File: src/rtl/if_pkg.sv
// Shared types and defaults for the instruction-fetch stage.
// Holds the FSM state encoding and the fetch packet layout.
package if_pkg;

  localparam int PC_W = 64;
  localparam int INSTR_W = 32;
  localparam logic [PC_W-1:0] RESET_PC_DEF = '0;
  localparam int PC_INC_DEF = 4;

  typedef enum logic [1:0] {
    IDLE,
    REQ,
    WAIT_SPACE
  } state_t;

  typedef struct packed {
    logic [INSTR_W-1:0] instr;
    logic [PC_W-1:0]    pc;
  } fetch_pkt;

endpackage

File: src/rtl/if_skid_buffer.sv
// One-entry skid buffer holding a fetch packet.
// Priority: clear over load over unload.
module if_skid_buffer
  import if_pkg::*;
#(
  parameter type pkt_t = fetch_pkt
) (
  input  logic clk,
  input  logic rst,
  input  logic load,
  input  logic unload,
  input  logic clear,
  input  pkt_t din,
  output pkt_t dout,
  output logic full
);

  always_ff @(posedge clk) begin
    if (rst) begin
      full <= 1'b0;
      dout <= '0;
    end else if (clear) begin
      full <= 1'b0;
    end else if (load) begin
      full <= 1'b1;
      dout <= din;
    end else if (unload) begin
      full <= 1'b0;
    end
  end

endmodule

File: src/rtl/if_fetch_unit.sv
// Instruction-fetch stage: PC, held-until-ack memory requests,
// IF/ID output registers with stall, redirect and a skid entry.
module if_fetch_unit
  import if_pkg::*;
#(
  parameter int PC_WIDTH = PC_W,
  parameter int INSTR_WIDTH = INSTR_W,
  parameter logic [PC_WIDTH-1:0] RESET_PC = PC_WIDTH'(RESET_PC_DEF),
  parameter int PC_INC = PC_INC_DEF
) (
  input  logic                   clock_In,
  input  logic                   reset_In,
  input  logic                   stall_In,
  input  logic                   branch_taken_In,
  input  logic [PC_WIDTH-1:0]    branch_target_In,
  output logic                   imem_req_Out,
  output logic [PC_WIDTH-1:0]    imem_addr_Out,
  input  logic                   imem_ack_In,
  input  logic [INSTR_WIDTH-1:0] imem_rdata_In,
  output logic [INSTR_WIDTH-1:0] instr_Out,
  output logic [PC_WIDTH-1:0]    pcOut_Out,
  output logic                   valid_Out
);

  typedef struct packed {
    logic [INSTR_WIDTH-1:0] instr;
    logic [PC_WIDTH-1:0]    pc;
  } pkt_t;

  state_t state_q;
  logic [PC_WIDTH-1:0] pc_q;
  logic [PC_WIDTH-1:0] req_addr_q;
  logic [PC_WIDTH-1:0] pc_inc;
  logic squash_q;
  logic req_q;
  logic valid_q;
  logic [INSTR_WIDTH-1:0] instr_q;
  logic [PC_WIDTH-1:0] pc_out_q;

  logic accept;
  logic slot_free;
  logic skid_load;
  logic skid_unload;
  logic skid_full;
  pkt_t skid_in;
  pkt_t skid_out;

  assign accept = valid_q && !stall_In;
  assign slot_free = !valid_q || !stall_In;
  assign pc_inc = pc_q + PC_WIDTH'(PC_INC);

  assign skid_load = (state_q == REQ) && !branch_taken_In
    && imem_ack_In && !squash_q && !slot_free;
  assign skid_unload = (state_q == WAIT_SPACE)
    && !branch_taken_In && accept;
  assign skid_in = '{instr: imem_rdata_In, pc: req_addr_q};

  if_skid_buffer #(
    .pkt_t(pkt_t)
  ) u_skid (
    .clk   (clock_In),
    .rst   (reset_In),
    .load  (skid_load),
    .unload(skid_unload),
    .clear (branch_taken_In),
    .din   (skid_in),
    .dout  (skid_out),
    .full  (skid_full)
  );

  always_ff @(posedge clock_In) begin
    if (reset_In) begin
      state_q    <= IDLE;
      pc_q       <= RESET_PC;
      req_addr_q <= '0;
      squash_q   <= 1'b0;
      req_q      <= 1'b0;
      valid_q    <= 1'b0;
      instr_q    <= '0;
      pc_out_q   <= '0;
    end else begin
      if (accept) valid_q <= 1'b0;
      unique case (state_q)
        IDLE: begin
          state_q <= REQ;
          req_q   <= 1'b1;
          if (branch_taken_In) begin
            pc_q       <= branch_target_In;
            req_addr_q <= branch_target_In;
            valid_q    <= 1'b0;
          end else begin
            req_addr_q <= pc_q;
          end
        end
        REQ: begin
          if (branch_taken_In) begin
            pc_q    <= branch_target_In;
            valid_q <= 1'b0;
            // the in-flight request must complete before retargeting
            if (imem_ack_In) begin
              squash_q   <= 1'b0;
              req_addr_q <= branch_target_In;
            end else begin
              squash_q <= 1'b1;
            end
          end else if (imem_ack_In) begin
            if (squash_q) begin
              squash_q   <= 1'b0;
              req_addr_q <= pc_q;
            end else if (slot_free) begin
              valid_q    <= 1'b1;
              instr_q    <= imem_rdata_In;
              pc_out_q   <= req_addr_q;
              pc_q       <= pc_inc;
              req_addr_q <= pc_inc;
            end else begin
              pc_q    <= pc_inc;
              state_q <= WAIT_SPACE;
              req_q   <= 1'b0;
            end
          end
        end
        WAIT_SPACE: begin
          if (branch_taken_In) begin
            pc_q       <= branch_target_In;
            req_addr_q <= branch_target_In;
            valid_q    <= 1'b0;
            state_q    <= REQ;
            req_q      <= 1'b1;
          end else if (accept && skid_full) begin
            valid_q    <= 1'b1;
            instr_q    <= skid_out.instr;
            pc_out_q   <= skid_out.pc;
            req_addr_q <= pc_q;
            state_q    <= REQ;
            req_q      <= 1'b1;
          end
        end
        default: begin
          state_q <= IDLE;
          req_q   <= 1'b0;
        end
      endcase
    end
  end

  assign imem_req_Out = req_q;
  assign imem_addr_Out = req_addr_q;
  assign instr_Out = instr_q;
  assign pcOut_Out = pc_out_q;
  assign valid_Out = valid_q;

endmodule

File: config.mk
export PLATFORM = ihp-sg13g2
export DESIGN_NAME = if_fetch_unit
export DESIGN_NICKNAME = d
export VERILOG_FILES = /design/src/rtl/if_pkg.sv /design/src/rtl/if_skid_buffer.sv /design/src/rtl/if_fetch_unit.sv
export SDC_FILE = /design/constraint.sdc
export NUM_CORES = 1
export LEC_CHECK = 0
export ABC_AREA = 1
export BUFFER_PORTS_ARGS = -buffer_cell sg13g2_buf_2
export CAP_MARGIN = 15
export CORE_MARGIN = 25
export CORE_UTILIZATION = 50
export DETAILED_ROUTE_END_ITERATION = 7
export PLACE_DENSITY = 0.7
export REMOVE_ABC_BUFFERS = 1
export SLEW_MARGIN = 30
export SYNTH_ARGS = -nofsm -noshare
export SYNTH_HDL_FRONTEND = slang
export SYNTH_SLANG_ARGS = --single-unit
File: constraint.sdc
create_clock -name clock_In -period 2.7 [get_ports clock_In]
set_clock_uncertainty 0.15 [all_clocks]
set_input_delay 0.135 -clock clock_In [delete_from_list [all_inputs] [get_ports clock_In]]
set_output_delay 0.135 -clock clock_In [all_outputs]
set_load 0.01 [all_outputs]
==> flow_summary.yaml, run 1 <==
synthesis:
  synthMuxAreaShare_pct: 0
  synth-compound-area-share_pct: 25.5
  synth-main-ff-cell: "dfrbpq_1"
  yosysWarningCount: 1
  syn_area_per_cell_um2: 14.7
  netlist_area_mm2: 0.0316
  synth_comb_area_leader: "compound AO/OA/AOI/OAI gates"
  ys_ff_latch: 325
  yosys.area_share.xor_xnor_pct: 0.505
  yosysUniqueCellTypes: 32
  yosysSeqAreaShare_pct: 50.3
  syn_inst: 2150
  synthSimpleGateAreaFrac_pct: 14.1
sta:
  period_minus_slack_ns: 2.52
  rsz0062_at_grt: "true"
  setup_ws_ns: 0.178
  fanout_violations: 0
  setup_violations: 0
  slew-limit-headroom_pct: 87.7
  tightestPinTransition_ns: 0.308
  fin_crit_sh_pct: 93.4
  finalHoldViolCount: 0
  fmax_mhz: 396
  slew_viol_final: 0
cts:
  clk_latency_ns: 0.33
  cts-root-buf: "buf_8"
  clkSinkCount: 325
  h-tree-depth: 3
  clockBufferDepth: 3
  cts_buffers: 50
  cts_tree: "done"
  clk_pin_slew_ns: 0.03
floorplanning:
  start_util_pct: 50.5
  nWellTaps: 0
  core_mm2: 0.0626
  die_h_um: 302
  io_pins: 263
  rows: 66
  dieArea_mm2: 0.0909
  die_width_um: 302
detailed_routing:
  drt-total-wl_mm: 80.4
  drc: 0
  vias_per_cell: 5.90
  first_iter_violations: 1255
  postRouteAntennaNets: 0
  drt-metal2-wl_mm: 41.2
  dr_wl_metal4_mm: 3.72
  wl_metal3_mm: 35.4
  dr_total_vias: 17700
  wl_per_cell_um: 26.8
  dr.pass1.iters: 5
finish:
  fillCellCount: 3212
  drive_gt1_share_pct: 12.7
  n_antenna_cell: 0
  area_delta_synth_final_pct: 30.0
  nets: 3098
  stdcell_count: 3003
global_route:
  grt_use_metal3_pct: 17.8
  grt_pass1_wl_mm: 122
  antenna_found_initial: 0
  use_metal2_pct: 27.9
  grt-busiest-layer: "Metal2"
  grt_start_max_net_pins: 9
  grt.overflow.total: 0
  grt_pass1_vias: 17600
  grt_usage_pct: 11.3
  grt_util_metal4_pct: 0.511
worst_setup_path:
  cp.required_ns: 2.73
  crit_path_top_delay_cell: "dfrbpq_1"
  start_kind: "register"
  timing.rr.start: "pc_q[2]"
  crit_fanout: 5
  path_class: "register to register"
  crit_cells: 24
  critical_path.endpoint_type: "register"
  rr_worst_depth: 24
  ff2ff_setup_slack_ns: 0.18
  critPathLaunch: "pc_q[2]"
  cpMostUsedCell: "buf_1"
  path_cells: "nand2_2, nor3_2, nand4_1, buf_1, buf_1, buf_1, buf_1, buf_1, buf_1, buf_1, buf_1, buf_1, buf_1, buf_1, buf_1, nor2_2, nand2_2, nor2_2, nand2_1, nor2_1, nor2_1, nor3_2, a21oi_1, a221oi_1"
  slowest_delay_ns: 0.22
  crit_end: "imem_addr_Out[15]"
  worstReg2RegEnd: "imem_addr_Out[15]"
  arrival_ns: 2.55
  worst-path-buf-inv: 12
  critPathTopFamily: "simple AND/OR/NAND/NOR gates"
worst_hold_path:
  min_path_cells: 5
  hold_class: "input pin to register"
place:
  dpl.hpwl_mm: 62.6
  globalplace.congestion: 0.549
  dp_slack_ns: -0.0251
  portBuffers: 262
  dp_cells: 2818
run_status:
  status: "finished clean"
power:
  power_mw: 12.5
  ir_drop_mv: 11.4
  p_per_area_mw_per_mm2: 303
  p_leak_nw: 1580
job:
  maxCapViolCount: 0
==> where the power goes <==
group | switching, mW | internal [mW] | total [mW]
clock | 1.50 | 2.84 | 4.34
sequential | 0.127 | 6.85 | 6.98
combinational | 0.722 | 0.449 | 1.17
total | 2.35 | 10.1 | 12.5
==> sequential cells by signal, indices dropped and copies added, names as in the netlist <==
signal / count
valid_Out: 1
imem_addr_Out: 64
squash_q: 1
pc_q: 64
u_skid.dout: 96
u_skid.full: 1
state_q: 2
instr_Out: 32
pcOut_Out: 64
==> cell usage after synthesis, types with 2 or more instances <==
library cell   number  area share [%]
a21oi_1           383              11
dfrbpq_1          325              50
inv_1             270             4.6
o21ai_1           268             7.7
nor2_1            222             5.1
buf_1             168             3.9
a221oi_1          137             6.3
nand2_1           125             2.9
nor3_1            112             3.2
nand3_1            33            0.95
nand2b_1           14            0.40
xnor2_1            11            0.50
a22oi_1             9            0.31
buf_4               9            0.41
nand4_1             8            0.28
nor2b_1             7            0.20
nor4_1              7            0.24
nand2_2             5            0.17
nor2_2              5            0.17
nor3_2              5            0.26
a21o_1              4            0.16
buf_2               4            0.11
and2_1              3           0.086
buf_8               3            0.22
dlygate4sd2_1       3            0.14
inv_2               3           0.069
a21oi_2             2           0.092
==> per-layer routing <==
metal / share of wire [%] / up-vias
Metal1: - / 9047
Metal4: 4.6 / 6
Metal3: 44 / 578
Metal5: 0.092 / -
Metal2: 51 / 8089
==> placed cells by master (no fill, tap or decap), types with 2 or more instances in the layout <==
cell and instances:
nor2_1 216, nand4_1 8, buf_4 3, buf_1 280, a21oi_2 2, a221oi_1 137, and2_1 3, a21o_1 4
nor4_1 7, nand3_1 33, nor2b_1 7, a21oi_1 383, buf_2 279, o21ai_1 268, nor3_2 9, nand2_1 120
inv_1 270, buf_8 13, inv_2 3, nand2_2 10, dlygate4sd3_1 94, nor2_2 11, xnor2_1 11, nand2b_2 2
tiehi 325, nand2b_1 13, dfrbpq_1 325, nor3_1 108, buf_16 48, a22oi_1 9
==> cells by family after synthesis <==
| logic type | Yosys count |
|---|---|
| other | 1 |
| buffers and inverters | 461 |
| DFF | 325 |
| xor gates and xnor gates | 11 |
| and+or+nand+nor | 549 |
| AOI/OAI and AO/OA | 803 |
==> worst min-delay path by stage <==
stage          slack [ns]            startpoint         endpoint
6_report             0.02  branch_target_In[13]         pc_q[13]
5_1_grt              0.02  branch_target_In[30]         pc_q[30]
4_1_cts            0.0001   branch_target_In[6]          pc_q[6]
3_5_place_dp         0.13       u_skid.dout[35]  u_skid.dout[35]
3_3_place_gp         0.13       u_skid.dout[35]  u_skid.dout[35]
2_1_floorplan        0.04              reset_In         pc_q[55]
==> stage by stage <==
step           setup TNS (ns)  utilization, %  hold WS [ns]  area (µm²)
3_5_place_dp          -0.0960            58.9         0.132       36900
5_1_grt               -0.0345            65.7        0.0186       41200
3_3_place_gp                0            58.9         0.128       36900
6_report                    0            65.7        0.0215       41200
4_1_cts              -0.00699            65.4      0.000113       40900
2_1_floorplan         -788.30               -        0.0377       32500
==> worst min-delay path, delay by kind of cell <==
family                 cells  cell delay [ns]
AND/OR/NAND/NOR            2             0.10
buffers and inverters      2             0.11
AO/OA/AOI/OAI              1             0.09
==> cell type report <==
class,count,area [µm²],share of cell area (%)
clock buffer,58,2410,5.86
timing repair buffer,659,6210,15.1
inverter,273,1490,3.62
sequential,325,15900,38.7
multi-input combinational,1363,12800,31.0
tie,325,2360,5.73
==> what timing repair did <==
action	4_1_cts	5_1_grt
resized for setup	2	15
pin swaps	3	15
hold buffers	94	0
endpoints found under the setup margin	9	44
hold endpoints to repair	171	0
setup buffers	14	19
Power figures use the tool's default switching activity.
==> run 2: changes to the inputs <==
--- a/config.mk
+++ b/config.mk
@@ -9,10 +9,9 @@
 export BUFFER_PORTS_ARGS = -buffer_cell sg13g2_buf_2
 export CAP_MARGIN = 15
 export CORE_MARGIN = 25
-export CORE_UTILIZATION = 50
+export CORE_UTILIZATION = 24
 export DETAILED_ROUTE_END_ITERATION = 7
-export PLACE_DENSITY = 0.7
-export REMOVE_ABC_BUFFERS = 1
+export PLACE_DENSITY = 0.38
 export SLEW_MARGIN = 30
 export SYNTH_ARGS = -nofsm -noshare
 export SYNTH_HDL_FRONTEND = slang
==> flow_summary.yaml, run 2 (same netlist as run 1, synthesis figures left out) <==
sta:
  finalHoldViolCount: 0
  fin_crit_sh_pct: 93.1
  setup_violations: 0
  fanout_violations: 0
  rsz0062_at_grt: "true"
  fin_tns_setup_ns: 0
  slew_viol_final: 0
  period_minus_slack_ns: 2.51
  slew-limit-headroom_pct: 86.8
  tightestPinTransition_ns: 0.330
  setup_ws_ns: 0.188
  fmax_mhz: 398
detailed_routing:
  drc: 0
  first_iter_violations: 878
  wl_per_cell_um: 32.5
  highest_layer: "Metal5"
  drt-total-wl_mm: 96.9
  vias_per_cell: 5.78
  dr.pass1.iters: 5
  dr_wl_metal4_mm: 2.44
  dr_total_vias: 17200
  postRouteAntennaNets: 0
  drt-metal2-wl_mm: 45.9
  wl_metal3_mm: 48.5
power:
  internal-power_mw: 10.4
  p_sw_share_pct: 19.6
  p_clk_share_pct: 36.5
  pwr-share-seq_pct: 54.1
  ir_drop_mv: 5.13
  p_comb_share_pct: 9.4
  p_per_area_mw_per_mm2: 315
  power_mw: 12.9
  switchingPower_mw: 2.54
  p_leak_nw: 5710
worst_hold_path:
  min_from: "branch_target_In[52]"
  hold_class: "input pin to register"
cts:
  clockBufferDepth: 3
  clk_pin_slew_ns: 0.03
  cts_tree: "done"
  cts-root-buf: "buf_16"
  cts_buffers: 50
  clkSinkCount: 325
  clk_latency_ns: 0.29
  h-tree-depth: 3
floorplanning:
  io_pins: 263
  start_util_pct: 24.3
  rows: 95
  die_width_um: 413
  nWellTaps: 0
  dieArea_mm2: 0.171
  core_mm2: 0.130
  die_h_um: 413
worst_setup_path:
  crit_fanout: 5
  worstReg2RegEnd: "imem_addr_Out[51]"
  crit_end: "imem_addr_Out[51]"
  cpMostUsedCell: "nor2_2"
  cp.required_ns: 2.72
  critical_path.endpoint_type: "register"
  timing.rr.start: "pc_q[2]"
  ff2ff_setup_slack_ns: 0.19
  crit_path_top_delay_cell: "dfrbpq_2"
  critPathLaunch: "pc_q[2]"
  path_class: "register to register"
  rr_worst_depth: 19
  slowest_delay_ns: 0.21
  arrival_ns: 2.53
  start_kind: "register"
  path_cells: "nand2_2, nor3_2, nand4_1, buf_2, nor3_2, nand4_1, buf_4, nor2_2, nand2_1, nor2_2, nand3_1, buf_4, nor2_2, nand2_1, nor2_2, xnor2_1, nor2_1, a22oi_1, a21oi_1"
global_route:
  grt_usage_pct: 7.25
  grt_start_max_net_pins: 9
  grt_pass1_wl_mm: 139
  grt.overflow.total: 0
  antenna_found_initial: 0
  grt_pass1_vias: 17900
finish:
  seqCellArea_mm2: 0.0159
  n_antenna_cell: 0
  design_area_mm2: 0.0411
  utilization_pct: 31.6
  area_delta_synth_final_pct: 29.9
  largest_reg_flops: 96
  regMostFlops: "u_skid.dout"
  layout_commonest_cell: "a21oi_1"
  drive_gt1_share_pct: 12.5
  nets: 3078
  fillCellCount: 8895
  layout.cells.most_common_list: "382 x a21oi_1, 325 x tiehi, 323 x dfrbpq_1"
  multi_input_area_mm2: 0.0127
place:
  portBuffers: 262
  dpl.hpwl_mm: 78.6
  globalplace.congestion: 0.536
  dp_slack_ns: -0.112
  place_area_mm2: 0.0369
run_status:
  status: "finished clean"
job:
  maxCapViolCount: 0
## run 2: cell count changes in the layout (fill, tap and decap cells not counted), moves of 3 or more
| cell | change |
|---|---|
| buf_1 | -9 |
| buf_16 | +9 |
| buf_8 | -9 |
| dlygate4sd3_1 | -8 |
| buf_2 | -4 |
| nor2_1 | +4 |
| nor2_2 | -4 |
| nand2_1 | +3 |
| nand2_2 | -3 |
## run 2: critical path: cells and delay by family (launching register included)
kind / cells / cell delay [ns]
compound gates: 2 / 0.18
xor+xnor: 1 / 0.12
buf+inv: 3 / 0.33
flops: 1 / 0.21
simple gates: 13 / 1.38
## run 2: metal layers
| layer | vias to the layer above | track usage (%) |
|---|---|---|
| Metal2 | 7900 | 15.9 |
| Metal3 | 314 | 13.2 |
| Metal5 | - | 0 |
| Metal1 | 9012 | - |
| Metal4 | 8 | 0.171 |
## run 2: worst min-delay path by stage
| stage | end | cells past startpoint |
|---|---|---|
| after CTS | pc_q[22] | 5 |
| after detailed placement | u_skid.dout[37] | 2 |
| final | imem_addr_Out[52] | 5 |
| after floorplan | squash_q | 1 |
| after global routing | pc_q[0] | 4 |
| after global placement | u_skid.dout[56] | 2 |
## run 2: repair_timing
item | CTS | global route
pin swaps | 3 | 11
hold endpoints to repair | 155 | 0
resized for setup | 1 | 12
setup buffers | 5 | 11
hold buffers | 86 | 0
setup endpoints to repair | 17 | 40
## run 2: per-stage QoR
step,std cells,hold slack (ns)
3_3_place_gp,2823,0.130
2_1_floorplan,2474,0.0707
5_1_grt,2983,0.0287
3_5_place_dp,2823,0.133
6_report,2983,0.0540
4_1_cts,2972,0.00151
## run 2: final cells by class
type | count | area share, %
Timing Repair Buffer | 639 | 14.6
Inverter | 273 | 3.63
Tie cell | 325 | 5.74
Multi-Input combinational cell | 1363 | 31.0
Sequential cell | 325 | 38.7
Clock buffer | 58 | 6.35
## run 2: power by group through the flow
| stage | logic (mW) | registers, mW | clock network [mW] |
|---|---|---|---|
| after global placement | 1.15 | 7.06 | 0 |
| after global routing | 1.37 | 7.03 | 5.01 |
| after floorplan | 0.606 | 7.02 | 0 |
| after CTS | 1.23 | 7.01 | 4.79 |
| final | 1.21 | 7.01 | 4.72 |
| after detailed placement | 1.15 | 7.06 | 0 |
==> run 3: changes to the inputs <==
--- a/config.mk
+++ b/config.mk
@@ -15,4 +15,5 @@
 export SLEW_MARGIN = 30
 export SYNTH_ARGS = -nofsm -noshare
 export SYNTH_HDL_FRONTEND = slang
+export SYNTH_HIERARCHICAL = 1
 export SYNTH_SLANG_ARGS = --single-unit
==> flow_summary.yaml, run 3 <==
sta:
  slew_viol_final: 0
  fmax_mhz: 397
  slew-limit-headroom_pct: 79.9
  fin_crit_sh_pct: 93.3
  whs_ns: 0.0566
  setup_violations: 0
  finalHoldViolCount: 0
  tightestPinTransition_ns: 0.503
  period_minus_slack_ns: 2.52
  fanout_violations: 0
worst_setup_path:
  arrival_ns: 2.54
  rr_worst_depth: 15
  worstReg2RegEnd: "imem_addr_Out[57]"
  path_cells: "nand3_1, nor3_2, nand4_1, nor3_2, nand4_1, nor3_2, nand4_1, buf_4, buf_2, nor3_2, buf_2, nand3_1, a21oi_1, nand3_1, a21oi_1"
  crit_fanout: 6
  start_kind: "register"
  ff2ff_setup_slack_ns: 0.18
  crit_path_top_delay_cell: "nand4_1"
  path_class: "register to register"
  critPathLaunch: "pc_q[2]"
  slowest_delay_ns: 0.25
  critical_path.endpoint_type: "register"
  timing.rr.start: "pc_q[2]"
  cpMostUsedCell: "nor3_2"
  crit_end: "imem_addr_Out[57]"
  cp.required_ns: 2.72
synthesis:
  ys_ff_latch: 325
  yosysMostFrequentCell: "dfrbpq_1"
  yosysSeqAreaShare_pct: 46.6
  netlist_area_mm2: 0.0342
  yosysWarningCount: 4
  syn_area_per_cell_um2: 14.7
  synth-main-ff-cell: "dfrbpq_1"
  netlist_top_cells_count: "325 x dfrbpq_1, 288 x a21oi_1, 258 x inv_1"
  syn_inst: 2321
  synth_top_area_share_pct: 46.6
  synth_area_leaders: "dfrbpq_1 47%, a21oi_1 7.6%, a221oi_1 5.4%"
  yosysTopAreaCell: "dfrbpq_1"
  yosysUniqueCellTypes: 36
finish:
  layout.cells.most_common_list: "325 x tiehi, 323 x dfrbpq_1, 294 x buf_2"
  regMostFlops: "u_skid/dout"
  largest_reg_flops: 96
  n_antenna_cell: 0
  design_area_mm2: 0.0435
  nets: 3272
  layout_commonest_cell: "tiehi"
  fillCellCount: 9637
  area_delta_synth_final_pct: 27.1
  drive_gt1_share_pct: 17.4
  stdcell_count: 3178
floorplanning:
  nWellTaps: 0
  die_h_um: 427
  start_util_pct: 24.3
  rows: 99
  io_pins: 263
  core_mm2: 0.141
  dieArea_mm2: 0.183
  die_width_um: 427
cts:
  cts_tree: "done"
  cts-root-buf: "buf_16"
  cts_buffers: 50
  clockBufferDepth: 3
  h-tree-depth: 3
  clk_pin_slew_ns: 0.03
  clk_latency_ns: 0.29
  clkSinkCount: 325
place:
  dpl.hpwl_mm: 80.3
  dp_cells: 3007
  place_area_mm2: 0.0392
  portBuffers: 262
  globalplace.congestion: 0.513
job:
  maxCapViolCount: 0
detailed_routing:
  first_iter_violations: 763
  dr.pass1.iters: 5
  postRouteAntennaNets: 0
  dr_total_vias: 17500
  drc: 0
  vias_per_cell: 5.52
  drt-total-wl_mm: 99.1
  wl_per_cell_um: 31.2
global_route:
  grt_pass1_wl_mm: 145
  grt_pass1_vias: 18600
  grt_usage_pct: 6.95
  grt.overflow.total: 0
  antenna_found_initial: 2
  grt_start_max_net_pins: 9
power:
  p_per_area_mw_per_mm2: 295
  p_leak_nw: 6270
  ir_drop_mv: 3.74
worst_hold_path:
  hold_class: "input pin to register"
  min_path_cells: 5
run_status:
  status: "finished clean"
run 3: cell count changes after synthesis, moves of 13 or more:
| cell | previous run | this run |
|---|---|---|
| nand3_1 | 33 | 48 |
| nand2b_1 | 14 | 75 |
| nor3_1 | 112 | 90 |
| a21oi_1 | 383 | 288 |
| buf_1 | 168 | 149 |
| nor2b_1 | 7 | 135 |
| nand2_1 | 125 | 245 |
| nor2_1 | 222 | 122 |
| nand2_2 | 5 | 86 |
| and3_1 | 1 | 14 |
| nor2b_2 | 0 | 43 |
| o21ai_1 | 268 | 178 |
| nand2b_2 | 1 | 41 |
run 3: cell type report:
| cell class | count | area [µm²] | share of cell area (%) |
|---|---|---|---|
| tie | 325 | 2360 | 5.43 |
| inverter | 261 | 1440 | 3.31 |
| multi-input combinational | 1554 | 15000 | 34.4 |
| clock buffer | 57 | 2590 | 5.95 |
| sequential | 325 | 15900 | 36.6 |
| timing repair buffer | 654 | 6180 | 14.2 |
| clock inverter | 2 | 12.7 | 0.0292 |
run 3: repair_timing:
item                                    CTS  global route
endpoints found under the setup margin    0            31
endpoints found under the hold margin   161             0
hold buffers                             87             0
resized for setup                         0             7
setup buffers                             0            25
run 3: critical path, delay by kind of cell, from the launching register on:
family,cells,cell delay [ns]
AOI/OAI and AO/OA,2,0.19
DFF,1,0.21
and+or+nand+nor,10,1.54
buffers and inverters,3,0.32
run 3: per-stage QoR:
| stage | util, % | setup WS [ns] | TNS [ns] | total power [mW] |
|---|---|---|---|---|
| floorplan | - | 0.404 | 0 | 7.56 |
| global placement | 27.8 | 0.140 | 0 | 8.09 |
| detailed placement | 27.8 | 0.0734 | 0 | 8.09 |
| CTS | 30.7 | 0.0636 | 0 | 13.0 |
| global route | 30.8 | -0.0200 | -0.0821 | 13.3 |
| finish | 30.8 | 0.180 | 0 | 12.8 |
run 3: per-layer routing:
layer   part of all wire [%]  routed length [µm]  vias up  GRT usage [%]
Metal5                  0.25                 252        -         0.0518
Metal4                   1.3                1310        8        0.00682
Metal3                    48               47400      200           12.1
Metal2                    51               50200     7946           15.9
Metal1                     -                   -     9391              -
run 3: cell families after synthesis:
| group | after synthesis | share of synthesized area [%] |
|---|---|---|
| buffers and inverters | 440 | 9.71 |
| and+or+nand+nor | 933 | 24.8 |
| AOI/OAI and AO/OA | 605 | 18.2 |
| DFF | 325 | 46.6 |
| other | 2 | 0.0424 |
| xor gates and xnor gates | 15 | 0.637 |
| muxes | 1 | 0.0531 |
run 3: how the worst min path moves through the flow:
stage | from | end | slack, ns
after floorplan | branch_taken_In | u_skid/full | 0.09
after global placement | u_skid/dout[84] | instr_Out[20] | 0.17
after detailed placement | pcOut_Out[11] | pcOut_Out[11] | 0.17
after CTS | branch_target_In[15] | imem_addr_Out[15] | 0.004
after global routing | branch_target_In[15] | imem_addr_Out[15] | 0.01
final | branch_target_In[15] | pc_q[15] | 0.06
run 3: where the power goes:
| part | switching [mW] | internal [mW] |
|---|---|---|
| Combinational | 0.671 | 0.474 |
| Clock | 1.65 | 3.07 |
| Sequential | 0.143 | 6.82 |
| Total | 2.47 | 10.4 |
